[src/rtl/muldiv_seq.sv]
// Sequencer that fronts a multiplier unit and a divider unit. It accepts one
// request at a time and issues it to the unit picked by the op code. It returns
// the selected half of the result through a valid/ready response port. It also
// supports flush/drain of in-flight work and a sticky busy-timeout error flag.
module muldiv_seq #(
  parameter int TIMEOUT = 64
) (
  input  logic        clk,
  input  logic        reset,

  input  logic        req_valid,
  output logic        req_ready,
  input  logic [3:0]  req_op,
  input  logic        req_sign,
  input  logic [31:0] req_src1,
  input  logic [31:0] req_src2,
  input  logic        flush,

  output logic        mul_in_valid,
  output logic [1:0]  mul_in_sign,
  output logic [31:0] mul_src1,
  output logic [31:0] mul_src2,
  input  logic        mul_out_valid,
  input  logic [31:0] mul_hi,
  input  logic [31:0] mul_lo,

  output logic        div_in_valid,
  input  logic        div_in_ready,
  output logic        div_signed,
  output logic [31:0] div_src1,
  output logic [31:0] div_src2,
  input  logic        div_out_valid,
  input  logic [31:0] quotient,
  input  logic [31:0] remainder,

  output logic        resp_valid,
  input  logic        resp_ready,
  output logic [31:0] resp_data,

  output logic        busy,
  output logic        err
);

  typedef enum logic [2:0] {
    S_IDLE,
    S_MUL_BUSY,
    S_DIV_BUSY,
    S_RESP,
    S_DRAIN
  } state_t;

  localparam int              CW       = $clog2(TIMEOUT + 1);
  localparam logic [CW-1:0]   CNT_LAST = CW'(TIMEOUT - 1);

  state_t        state_q, state_d;
  logic [3:0]    op_q;
  logic          sign_q;
  logic [31:0]   src1_q, src2_q;
  logic          issued_q, issued_d;   // issue handshake to the unit has completed
  logic [CW-1:0] cnt_q, cnt_d;
  logic          err_q, err_d;
  logic [31:0]   resp_data_q, resp_data_d;

  logic          accept;
  logic          op_div;
  logic          unit_out_valid;
  logic          unit_done;
  logic          timeout_hit;
  logic [31:0]   unit_result;

  // The lowest set op bit picks the unit: bit0/bit2 multiply, bit1/bit3 divide.
  function automatic logic op_is_div(input logic [3:0] op);
    return ~op[0] & (op[1] | (~op[2] & op[3]));
  endfunction

  assign req_ready    = (state_q == S_IDLE) & ~flush;
  assign accept       = req_valid & req_ready;
  assign op_div       = op_is_div(op_q);

  // A flush cancels an issue that has not handshaked yet, so unit valids are
  // gated by it and never show up in the cycle we abandon the request.
  assign mul_in_valid = (state_q == S_MUL_BUSY) & ~issued_q & ~flush;
  assign div_in_valid = (state_q == S_DIV_BUSY) & ~issued_q & ~flush;
  assign mul_in_sign  = {~sign_q, ~sign_q};
  assign mul_src1     = src1_q;
  assign mul_src2     = src2_q;
  assign div_signed   = sign_q;
  assign div_src1     = src1_q;
  assign div_src2     = src2_q;

  // Unit results are only meaningful once the issue handshake is done; earlier
  // pulses (including stale ones from an aborted operation) are ignored.
  assign unit_out_valid = op_div ? div_out_valid : mul_out_valid;
  assign unit_done      = issued_q & unit_out_valid;
  assign unit_result    = op_div ? (op_q[1] ? remainder : quotient)
                                 : (op_q[0] ? mul_lo    : mul_hi);
  assign timeout_hit    = (cnt_q == CNT_LAST);

  assign resp_valid = (state_q == S_RESP);
  assign resp_data  = resp_data_q;
  assign busy       = (state_q != S_IDLE);
  assign err        = err_q;

  // Next-state, issue tracking, response capture and timeout decisions.
  always_comb begin
    // NOTE: every variable gets a default first so no path can infer a latch.
    state_d     = state_q;
    issued_d    = issued_q;
    resp_data_d = resp_data_q;
    err_d       = err_q;

    unique case (state_q)
      S_IDLE: begin
        if (accept) begin
          issued_d = 1'b0;
          if (req_op == 4'b0000) begin
            resp_data_d = '0;
            state_d     = S_RESP;
          end else if (op_is_div(req_op)) begin
            state_d = S_DIV_BUSY;
          end else begin
            state_d = S_MUL_BUSY;
          end
        end
      end

      S_MUL_BUSY, S_DIV_BUSY: begin
        if (flush) begin
          // A result arriving in the flush cycle is dropped; nothing is left to drain.
          state_d = (issued_q && !unit_out_valid) ? S_DRAIN : S_IDLE;
        end else if (unit_done) begin
          resp_data_d = unit_result;
          state_d     = S_RESP;
        end else if (timeout_hit) begin
          err_d   = 1'b1;
          state_d = S_IDLE;
        end else if (mul_in_valid || (div_in_valid && div_in_ready)) begin
          issued_d = 1'b1;
        end
      end

      S_RESP: begin
        if (flush || resp_ready) begin
          state_d = S_IDLE;
        end
      end

      S_DRAIN: begin
        if (unit_done) begin
          state_d = S_IDLE;
        end else if (timeout_hit) begin
          err_d   = 1'b1;
          state_d = S_IDLE;
        end
      end

      default: state_d = S_IDLE;
    endcase
  end

  // Busy-cycle counter: restarts on every state change, runs only while busy.
  always_comb begin
    cnt_d = '0;
    if (state_d == state_q &&
        (state_q == S_MUL_BUSY || state_q == S_DIV_BUSY || state_q == S_DRAIN)) begin
      cnt_d = cnt_q + CW'(1);
    end
  end

  // State and datapath registers with synchronous reset.
  always_ff @(posedge clk) begin
    // NOTE: sequential state uses non-blocking assignments so all registers
    // update together from values sampled before the edge.
    if (reset) begin
      state_q     <= S_IDLE;
      issued_q    <= 1'b0;
      cnt_q       <= '0;
      err_q       <= 1'b0;
      resp_data_q <= '0;
      op_q        <= '0;
      sign_q      <= 1'b0;
      src1_q      <= '0;
      src2_q      <= '0;
    end else begin
      state_q     <= state_d;
      issued_q    <= issued_d;
      cnt_q       <= cnt_d;
      err_q       <= err_d;
      resp_data_q <= resp_data_d;
      if (accept) begin
        op_q   <= req_op;
        sign_q <= req_sign;
        src1_q <= req_src1;
        src2_q <= req_src2;
      end
    end
  end

endmodule
[config.mk]
export PLATFORM = ihp-sg13g2
export DESIGN_NAME = muldiv_seq
export DESIGN_NICKNAME = d
export VERILOG_FILES = /design/src/rtl/muldiv_seq.sv
export SDC_FILE = /design/constraint.sdc
export NUM_CORES = 1
export LEC_CHECK = 0
export BUFFER_PORTS_ARGS = -buffer_cell sg13g2_buf_2
export CORE_UTILIZATION = 50
export CTS_BUF_LIST = sg13g2_buf_8
export CTS_CLUSTER_SIZE = 8
export DETAILED_ROUTE_END_ITERATION = 16
export GPL_ROUTABILITY_DRIVEN = 0
export MAX_ROUTING_LAYER = Metal4
export PLACE_DENSITY_LB_ADDON = 0.05
export SLEW_MARGIN = 5
export SYNTH_ARGS = -nofsm -noshare
export SYNTH_HDL_FRONTEND = slang
export SYNTH_SLANG_ARGS = --single-unit
[constraint.sdc]
create_clock -name clk -period 2.85 [get_ports clk]
set_input_delay 0.855 -clock clk [delete_from_list [all_inputs] [get_ports clk]]
set_output_delay 0.855 -clock clk [all_outputs]
set_load 0.05 [all_outputs]
==> qor.yml, run 1 <==
setup_viol: 0
worstSetupPathDepth: 4
via_per_inst: 4.95
drt-total-wl_um: 31200
crit_fanout: 7
area_growth_pct: 41.3
place_inst: 1206
tap-cell-count: 0
dp_hpwl_um: 25900
r2r_cells: 9
fill_cells: 1143
max_freq_mhz: 426
hold_class: "reg2reg"
clock_latency_ns: 0.30
critPathTopFamily: "simple AND/OR/NAND/NOR gates"
relSlewSlack_pct: 76.7
critPathMostFrequentCell: "buf_2"
endpoint_kind: "output port"
grt_usage_pct: 16.0
syn_area_sq_mm: 0.0117
grt_pass1_vias: 6808
synth_top_area_share_pct: 47.4
final_nets: 1462
violations: "max-fanout violations"
cts_tree: "built"
ioPinCount: 374
synthDistinctLibCells: 34
grt.overflow.total: 0
dieArea_sq_mm: 0.0353
drv_slew: 0
crit_required_ns: 2.00
clk_path_buf_depth: 3
hold_viol: 0
synth_most_common_cell: "nand2_1"
clkTransAtPathRegs_ns: 0.02
via_count: 6283
yosysWarnings: 1
cts.sinks: 113
grt_pass1_wl_um: 46600
core_region_area_sq_mm: 0.0231
htree_levels: 5
rows: 40
post-route-min-period_ns: 2.35
post_cts_resized: 0
startpoint: "flush"
cts_root_buffer: "buf_8"
cts_made_buffers: 49
ant_nets: 0
synth_ff_type: "dfrbpq_1"
pwr-share-clk_pct: 40.0
cp.arrival_ns: 1.50
syn_avg_cell_area_sq_um: 15.0
wire_per_inst_um: 24.6
die_w_um: 188
firstDrtPassIters: 6
rr_endpoint: "resp_data[8]"
critical_path.cell_chain: "buf_2 -> or2_1 -> nor4_1 -> buf_2"
seq_area_frac_synth_pct: 47.4
yosysTopAreaCell: "dfrbpq_1"
p_total_mw: 4.62
cp_slowest_cell: "buf_2"
portBuffers: 373
crit_end: "div_in_valid"
finalNonFillerCells: 1270
tns_ns: 0
antenna_found_initial: 0
tightest_slew_ns: 0.584
power_density_mw_per_mm2: 280
internal_power_mw: 3.68
seq_power_share_pct: 48.4
skew_ns: 0.00643
ys_seq_elements: 113
rsz0062_at_grt: "no"
drv_fanout: 1
slowest_delay_ns: 0.21
fin_hold_ws_ns: 0.302
drc: 0
cts_hold_buf: 0
cap_viol_max_count: 0
p_sw_mw: 0.943
cp-start-kind: "input pin"
reg2reg_from: "op_q[0]"
netSwitchingFraction_pct: 20.4
n_antenna_cell: 0
drt_iter0_markers: 335
reg2reg_slack_ns: 1.13
synthCells: 777
fp.dieH_um: 188
vdd_drop_max_mv: 15.1
status: "finished, violations left"
start_util_pct: 50.7
path_buf_inv: 2
cellLeakagePower_nw: 517
period_share_pct: 82.5
combPwrFrac_pct: 11.6
grt_max_degree: 17
worstSetupPathType: "in2out"
yosys-top-cells-area: "dfrbpq_1, a21oi_1, nand2_1"
synthTopCellsByCount: "nand2_1, a21oi_1, dfrbpq_1, buf_1, nor2_1"
drive_above_1_share_pct: 34.3
postCtsSetupBuffers: 0
[placed cells by master (no fill, tap or decap)]
| cell type | Yosys | layout |
|---|---|---|
| nor2_1 | 77 | 77 |
| nand3_1 | 3 | 3 |
| nand2b_1 | 8 | 8 |
| or2_1 | 5 | 5 |
| nor3_2 | 2 | 2 |
| and3_1 | 1 | 1 |
| o21ai_1 | 10 | 10 |
| inv_2 | 1 | 1 |
| a21oi_1 | 140 | 140 |
| and4_1 | 1 | 1 |
| xor2_1 | 2 | 2 |
| buf_1 | 97 | 68 |
| nand2_1 | 151 | 151 |
| dfrbpq_1 | 113 | 113 |
| nor4_2 | 8 | 8 |
| nor4_1 | 2 | 2 |
| nand4_1 | 1 | 1 |
| or3_1 | 1 | 1 |
| nor2_2 | 2 | 2 |
| xnor2_1 | 4 | 4 |
| a221oi_1 | 3 | 3 |
| a21o_1 | 34 | 34 |
| and2_1 | 34 | 34 |
| a21oi_2 | 1 | 1 |
| buf_2 | 14 | 373 |
| nor3_1 | 2 | 2 |
| tiehi | 1 | 113 |
| inv_1 | 11 | 26 |
| buf_8 | 5 | 49 |
| a22oi_1 | 1 | 1 |
| nor2b_1 | 1 | 1 |
| mux2_1 | 33 | 33 |
[stage by stage]
| step | area, sq um | util, % | setup slack (ns) |
|---|---|---|---|
| floorplan | 12500 | - | 0.278 |
| global placement | 15300 | 66.2 | 0.536 |
| detailed placement | 15300 | 66.2 | 0.507 |
| CTS | 16500 | 71.6 | 0.506 |
| global route | 16500 | 71.6 | 0.463 |
| finish | 16500 | 71.6 | 0.500 |
[per-layer routing]
| metal | track usage [%] | wire length (um) | up-vias |
|---|---|---|---|
| Metal1 | - | - | 3449 |
| Metal2 | 27.6 | 16000 | 2764 |
| Metal3 | 19.4 | 14900 | 70 |
| Metal4 | 0 | 321 | 0 |
| Metal5 | - | 0 | - |
[worst min-delay path by stage]
stage | from | endpoint | slack [ns] | depth (start not counted)
2_1_floorplan | op_q[3] | op_q[3] | 0.29 | 2
3_3_place_gp | err | err | 0.29 | 2
3_5_place_dp | err | err | 0.30 | 2
4_1_cts | err | err | 0.30 | 2
5_1_grt | err | err | 0.31 | 2
6_report | err | err | 0.30 | 2
[layout make-up]
class,count,area (sq um),area share [%]
sequential,113,5540,33.5
multi-input combinational,527,4980,30.2
timing repair buffer,441,3880,23.5
clock buffer,49,1160,7.00
tie,113,820,4.96
clock inverter,15,81.6,0.494
inverter,12,67.1,0.406
[worst register-to-register path, delay by kind of cell, from the launching register on]
family | cells | stage delay (ns)
AND/OR/NAND/NOR | 2 | 0.17
buffers and inverters | 3 | 0.52
AO/OA/AOI/OAI | 4 | 0.73
flip-flops | 1 | 0.19
[power by group through the flow]
stage | combinational, mW | sequential, mW | clock [mW]
2_1_floorplan | 0.289 | 2.31 | 0
3_3_place_gp | 0.529 | 2.25 | 0
3_5_place_dp | 0.533 | 2.25 | 0
4_1_cts | 0.535 | 2.24 | 1.86
5_1_grt | 0.577 | 2.24 | 1.95
6_report | 0.536 | 2.24 | 1.85
[logic make-up after synthesis]
logic type | count (synthesis) | share of synthesized area (%)
AO/OA/AOI/OAI | 189 | 15.9
XOR/XNOR | 6 | 0.745
buffers and inverters | 136 | 9.95
flip-flops | 113 | 47.4
multiplexers | 33 | 5.12
other | 1 | 0.0621
AND/OR/NAND/NOR | 299 | 20.8
[sequential cells by signal (all words and copies together) (netlist names), 3 cells and up]
signal / cells
resp_data: 32
div_src1: 32
div_src2: 32
op_q: 4
cnt_q: 7
state_q: 3
Power figures use the tool's default switching activity.
==> inputs of run 2 (changes only) <==
--- a/config.mk
+++ b/config.mk
@@ -6,7 +6,7 @@
 export NUM_CORES = 1
 export LEC_CHECK = 0
 export BUFFER_PORTS_ARGS = -buffer_cell sg13g2_buf_2
-export CORE_UTILIZATION = 50
+export CORE_UTILIZATION = 44
 export CTS_BUF_LIST = sg13g2_buf_8
 export CTS_CLUSTER_SIZE = 8
 export DETAILED_ROUTE_END_ITERATION = 16
==> constraint.sdc (replaced) <==
create_clock -name clk -period 2.1 [get_ports clk]
set_input_delay 0.63 -clock clk [delete_from_list [all_inputs] [get_ports clk]]
set_output_delay 0.63 -clock clk [all_outputs]
set_load 0.05 [all_outputs]
==> run 2 against run 1 <==
  * The flow still finishes with violations (max-fanout violations)
  * Critical path depth stayed put
  * Combinational power up 36%
  * Via count decreased by 1.1%
  * Sequential power increased by 35%
  * Clock-buffer cell count did not move
  * Cell area increased by 0.26%
  * Die area is 11% higher
  * Final cell count up 0.31%
  * Core utilization is 7.5 points lower
  * Setup slack got worse by 0.32 ns
  * Largest power group unchanged
==> qor.yml, run 2 (synthesis results as in run 1) <==
period_share_pct: 91.3
hold_viol: 0  # unchanged
drv_slew: 0  # unchanged
grt_max_degree: 17  # unchanged
crit_required_ns: 1.47  # -0.53 ns
final_common_cell: "buf_2"
tap-cell-count: 0  # unchanged
setup_viol: 0  # unchanged
n_antenna_cell: 0  # unchanged
cp-start-kind: "input pin"
start_util_pct: 45.3  # -5.4 points
htree_levels: 5  # unchanged
relSlewSlack_pct: 79.4  # +2.7 points
pre_cts_ws_ns: 0.195  # -0.313 ns
ioPinCount: 374  # unchanged
cap_viol_max_count: 0  # unchanged
cp.arrival_ns: 1.29  # -0.21 ns
clkTransAtPathRegs_ns: 0.02  # about the same
drive_above_1_share_pct: 34.6  # +0.28 points
cts_hold_buf: 0  # unchanged
ant_nets: 0  # unchanged
postCtsSetupBuffers: 0  # unchanged
fp.dieH_um: 198  # +5.4%
critPathMostFrequentCell: "buf_2"
final_area_sq_mm: 0.0166  # +0.26%
portBuffers: 373  # unchanged
hold_class: "reg2reg"
final_cell_mix: "buf_2, nand2_1, a21oi_1"
final_nets: 1466  # +0.27%
drv_fanout: 1  # unchanged
dieArea_sq_mm: 0.0392  # +11%
cts.sinks: 113  # unchanged
grt_usage_pct: 14.2  # -1.8 points
rows: 42  # +5.0%
core_region_area_sq_mm: 0.0258  # +12%
dpl-instance-area_sq_mm: 0.0153  # +0.29%
cp_slowest_cell: "buf_2"
critical_path.cell_chain: "buf_2 -> or2_1 -> nor4_1 -> buf_2"
worstSetupPathType: "in2out"
area_growth_pct: 41.7
dp_hpwl_um: 26200  # +1.2%
grt_pass1_wl_um: 45900  # -1.5%
p_total_mw: 6.29  # +36%
crit_fanout: 7  # unchanged
violations: "max-fanout violations"
drt_iter0_markers: 214  # -36%
power_density_mw_per_mm2: 380  # +36%
clock_latency_ns: 0.30  # about the same
skew_ns: 0.00651  # +0.0000765 ns
clk_path_buf_depth: 3  # unchanged
post-route-min-period_ns: 1.92
grt.overflow.total: 0  # unchanged
cts_tree: "built"
cellLeakagePower_nw: 677  # +31%
status: "finished, violations left"
post_cts_resized: 0  # unchanged
drc: 0  # unchanged
rsz0062_at_grt: "no"
cts_root_buffer: "buf_8"
antenna_found_initial: 0  # unchanged
final.setup.worst_slack_ns: 0.183  # -0.317 ns
via_count: 6217  # -1.1%
max_freq_mhz: 522
via_per_inst: 4.88  # -1.4%
endpoint_kind: "output port"
firstDrtPassIters: 4  # -2
vdd_drop_max_mv: 6.05  # -60%
wire_per_inst_um: 24.4  # -0.79%
slowest_delay_ns: 0.21  # about the same
cts_made_buffers: 49  # unchanged
fin_hold_ws_ns: 0.290  # -0.0114 ns
grt_pass1_vias: 6644  # -2.4%
die_w_um: 198  # +5.4%
drt-total-wl_um: 31100  # -0.48%
tightest_slew_ns: 0.516  # -0.0681 ns
-- run 2: cell count changes in the layout (fill, tap and decap cells not counted) --
cell,previous run,this run
buf_2,373,377
buf_1,68,67
buf_4,0,1
-- run 2: worst max-delay path, delay by kind of cell --
kind / cells / cell delay (ns)
and+or+nand+nor: 2 / 0.37
buffers and inverters: 2 / 0.28
-- run 2: path summary, 6_finish.rpt --
check                           startpoint  depth (start not counted)      endpoint  slack (ns)
worst min-delay path                   err                          2           err        0.29
worst max register to register     op_q[0]                          8  resp_data[7]        0.46
worst max-delay path                 flush                          4  mul_in_valid        0.18
worst min register to register         err                          2           err        0.29
-- run 2: area by class of cell --
cell class                      count  area [sq um]
Multi-Input combinational cell    527          4980
Clock buffer                       49          1160
Fill cell                        1404          9270
Sequential cell                   113          5540
Timing Repair Buffer              445          3920
Clock inverter                     15          81.6
Tie cell                          113           820
Inverter                           12          67.1
-- run 2: layer usage --
metal	vias up	routed length [um]	GRT usage, %
Metal1	3463	-	-
Metal2	2701	16500	25.0
Metal3	53	14300	16.9
Metal4	0	320	0
Metal5	-	0	-
-- run 2: per-stage QoR --
step	cells	TNS, ns	util [%]
3_3_place_gp	1210	0	59.3
2_1_floorplan	889	-0.0430	-
5_1_grt	1274	0	64.1
6_report	1274	0	64.1
3_5_place_dp	1210	0	59.3
4_1_cts	1274	0	64.1
-- run 2: report_power, final --
group          total, mW  switching (mW)  internal, mW
sequential          3.03          0.0340          3.00
clock               2.53           0.805          1.72
combinational      0.728           0.453         0.275
==> inputs of run 3 (changes only) <==
--- a/config.mk
+++ b/config.mk
@@ -12,7 +12,7 @@
 export DETAILED_ROUTE_END_ITERATION = 16
 export GPL_ROUTABILITY_DRIVEN = 0
 export MAX_ROUTING_LAYER = Metal4
-export PLACE_DENSITY_LB_ADDON = 0.05
+export PLACE_DENSITY = 0.8
 export SLEW_MARGIN = 5
 export SYNTH_ARGS = -nofsm -noshare
 export SYNTH_HDL_FRONTEND = slang
==> run 3 against run 2 <==
  * The flow still finishes with violations (max-fanout violations)
  * Clock-buffer cell count unchanged
  * Routed wire length grew 3.3%
  * Flip-flop and latch count unchanged
  * Clock power is essentially flat
  * Highest routed layer unchanged
  * Critical endpoint is now div_in_valid
  * Largest power group unchanged
  * Total power fell by 0.36%
  * Final cell count barely moved
==> qor.yml, run 3 (synthesis results as in run 1) <==
drv_slew: 0  # unchanged
tap-cell-count: 0  # unchanged
drt-total-wl_um: 32100  # +3.3%
power_density_mw_per_mm2: 379  # -0.23%
post-route-min-period_ns: 1.86  # -0.0535 ns
clock_latency_ns: 0.30  # about the same
regArea_sq_mm: 0.00554  # unchanged
via_count: 6495  # +4.5%
core_region_area_sq_mm: 0.0258  # unchanged
drive_above_1_share_pct: 34.3  # -0.29 points
internal_power_mw: 5.00  # about the same
p_sw_mw: 1.27  # -1.5%
tightest_slew_ns: 0.555  # +0.0383 ns
slowest_delay_ns: 0.21  # about the same
rows: 42  # unchanged
area_growth_pct: 41.5
period_share_pct: 88.7  # -2.5 points
firstDrtPassIters: 4  # unchanged
postCtsSetupBuffers: 0  # unchanged
cts.sinks: 113  # unchanged
worstSetupPathDepth: 4  # unchanged
violations: "max-fanout violations"
hold_viol: 0  # unchanged
relSlewSlack_pct: 77.9  # -1.5 points
grt.overflow.total: 0  # unchanged
setup_viol: 0  # unchanged
cts_tree: "built"
seq_power_share_pct: 48.5  # +0.3 points
post_cts_resized: 0  # unchanged
ant_nets: 0  # unchanged
drv_fanout: 1  # unchanged
status: "finished, violations left"
combPwrFrac_pct: 11.7  # about the same
multi_input_area_sq_mm: 0.00498  # unchanged
final_common_cell: "buf_2"
portBuffers: 373  # unchanged
p_total_mw: 6.27  # -0.36%
start_util_pct: 45.3  # unchanged
cts_root_buffer: "buf_8"
worstSetupPathType: "in2out"
clk_path_buf_depth: 3  # unchanged
n_antenna_cell: 0  # unchanged
pwr-share-clk_pct: 39.9  # -0.3 points
fill_cells: 1363  # -2.9%
worstHoldPathCells: 2  # unchanged
clkTransAtPathRegs_ns: 0.02  # about the same
startpoint: "flush"
drt_iter0_markers: 286  # +34%
cp.arrival_ns: 1.23  # -0.06 ns
critical_path.cell_chain: "buf_2 -> or2_1 -> nor4_1 -> buf_2"
skew_ns: 0.00881  # +0.00231 ns
fp.dieH_um: 198  # unchanged
cap_viol_max_count: 0  # unchanged
cts_made_buffers: 49  # unchanged
min-delay-start: "err"
r2r_cells: 5  # -3
hold_class: "reg2reg"
rsz0062_at_grt: "no"
wire_per_inst_um: 25.2  # +3.4%
max_freq_mhz: 537  # +2.9%
antenna_found_initial: 0  # unchanged
critPathMostFrequentCell: "buf_2"
cts_hold_buf: 0  # unchanged
grt_usage_pct: 14.7  # +0.48 points
cellLeakagePower_nw: 687  # +1.6%
drc: 0  # unchanged
path_buf_inv: 2  # unchanged
tns_ns: 0  # unchanged
crit_required_ns: 1.47  # about the same
reg2reg_from: "cnt_q[0]"
ioPinCount: 374  # unchanged
fin_hold_ws_ns: 0.282  # -0.00854 ns
grt_pass1_vias: 6616  # -0.42%
grt_max_degree: 17  # unchanged
cp-start-kind: "input pin"
cp_slowest_cell: "buf_2"
die_w_um: 198  # unchanged
dieArea_sq_mm: 0.0392  # unchanged
crit_fanout: 3  # -4
critPathTopFamily: "simple AND/OR/NAND/NOR gates"
via_per_inst: 5.10  # +4.6%
dp_hpwl_um: 27100  # +3.6%
final_nets: 1465  # -0.068%
final_cell_mix: "buf_2, nand2_1, a21oi_1"
vdd_drop_max_mv: 7.18  # +19%
grt_pass1_wl_um: 47500  # +3.6%
netSwitchingFraction_pct: 20.3  # -0.24 points
endpoint_kind: "output port"
htree_levels: 5  # unchanged
## run 3: cell count changes in the layout (fill, tap and decap cells not counted)
cell   change
buf_4      -1
buf_1      +3
buf_2      -3
## run 3: tightest hold or removal path: cells and delay by family (launching register included)
kind / cells / cell delay, ns
flip-flops: 1 / 0.17
AND/OR/NAND/NOR: 1 / 0.03
AO/OA/AOI/OAI: 1 / 0.04
## run 3: area by class of cell
type	instances	share of cell area, %
clock inverter	15	0.493
multi-input combinational	527	30.1
inverter	12	0.406
tie	113	4.96
clock buffer	49	6.99
timing repair buffer	444	23.6
sequential	113	33.5
## run 3: metrics by stage
step / instance area, sq um / util (%) / instances / setup WS [ns]
global placement: 15300 / 59.3 / 1209 / 0.208
CTS: 16500 / 64.0 / 1273 / 0.230
finish: 16500 / 64.0 / 1273 / 0.237
detailed placement: 15300 / 59.3 / 1209 / 0.163
floorplan: 12500 / - / 889 / -0.0223
global route: 16500 / 64.0 / 1273 / 0.178
## run 3: worst paths after layout
check / end / slack, ns
worst max-delay path: div_in_valid / 0.24
worst min-delay path: err / 0.28
worst max register to register: cnt_q[0] / 0.42
worst min register to register: err / 0.28
## run 3: layer usage
| layer | wire length [um] | track usage (%) | share of wire, % | up-vias |
|---|---|---|---|---|
| Metal4 | 710 | 0.203 | 2.2 | 0 |
| Metal2 | 16900 | 26.4 | 53 | 2926 |
| Metal1 | - | - | - | 3466 |
| Metal3 | 14400 | 16.8 | 45 | 103 |
| Metal5 | 0 | - | 0 | - |
## run 3: power by group through the flow
stage,clock network (mW),registers (mW),logic (mW)
finish,2.50,3.04,0.731
global route,2.65,3.04,0.785
CTS,2.53,3.04,0.728
detailed placement,0,3.06,0.725
global placement,0,3.06,0.715
floorplan,0,3.14,0.392
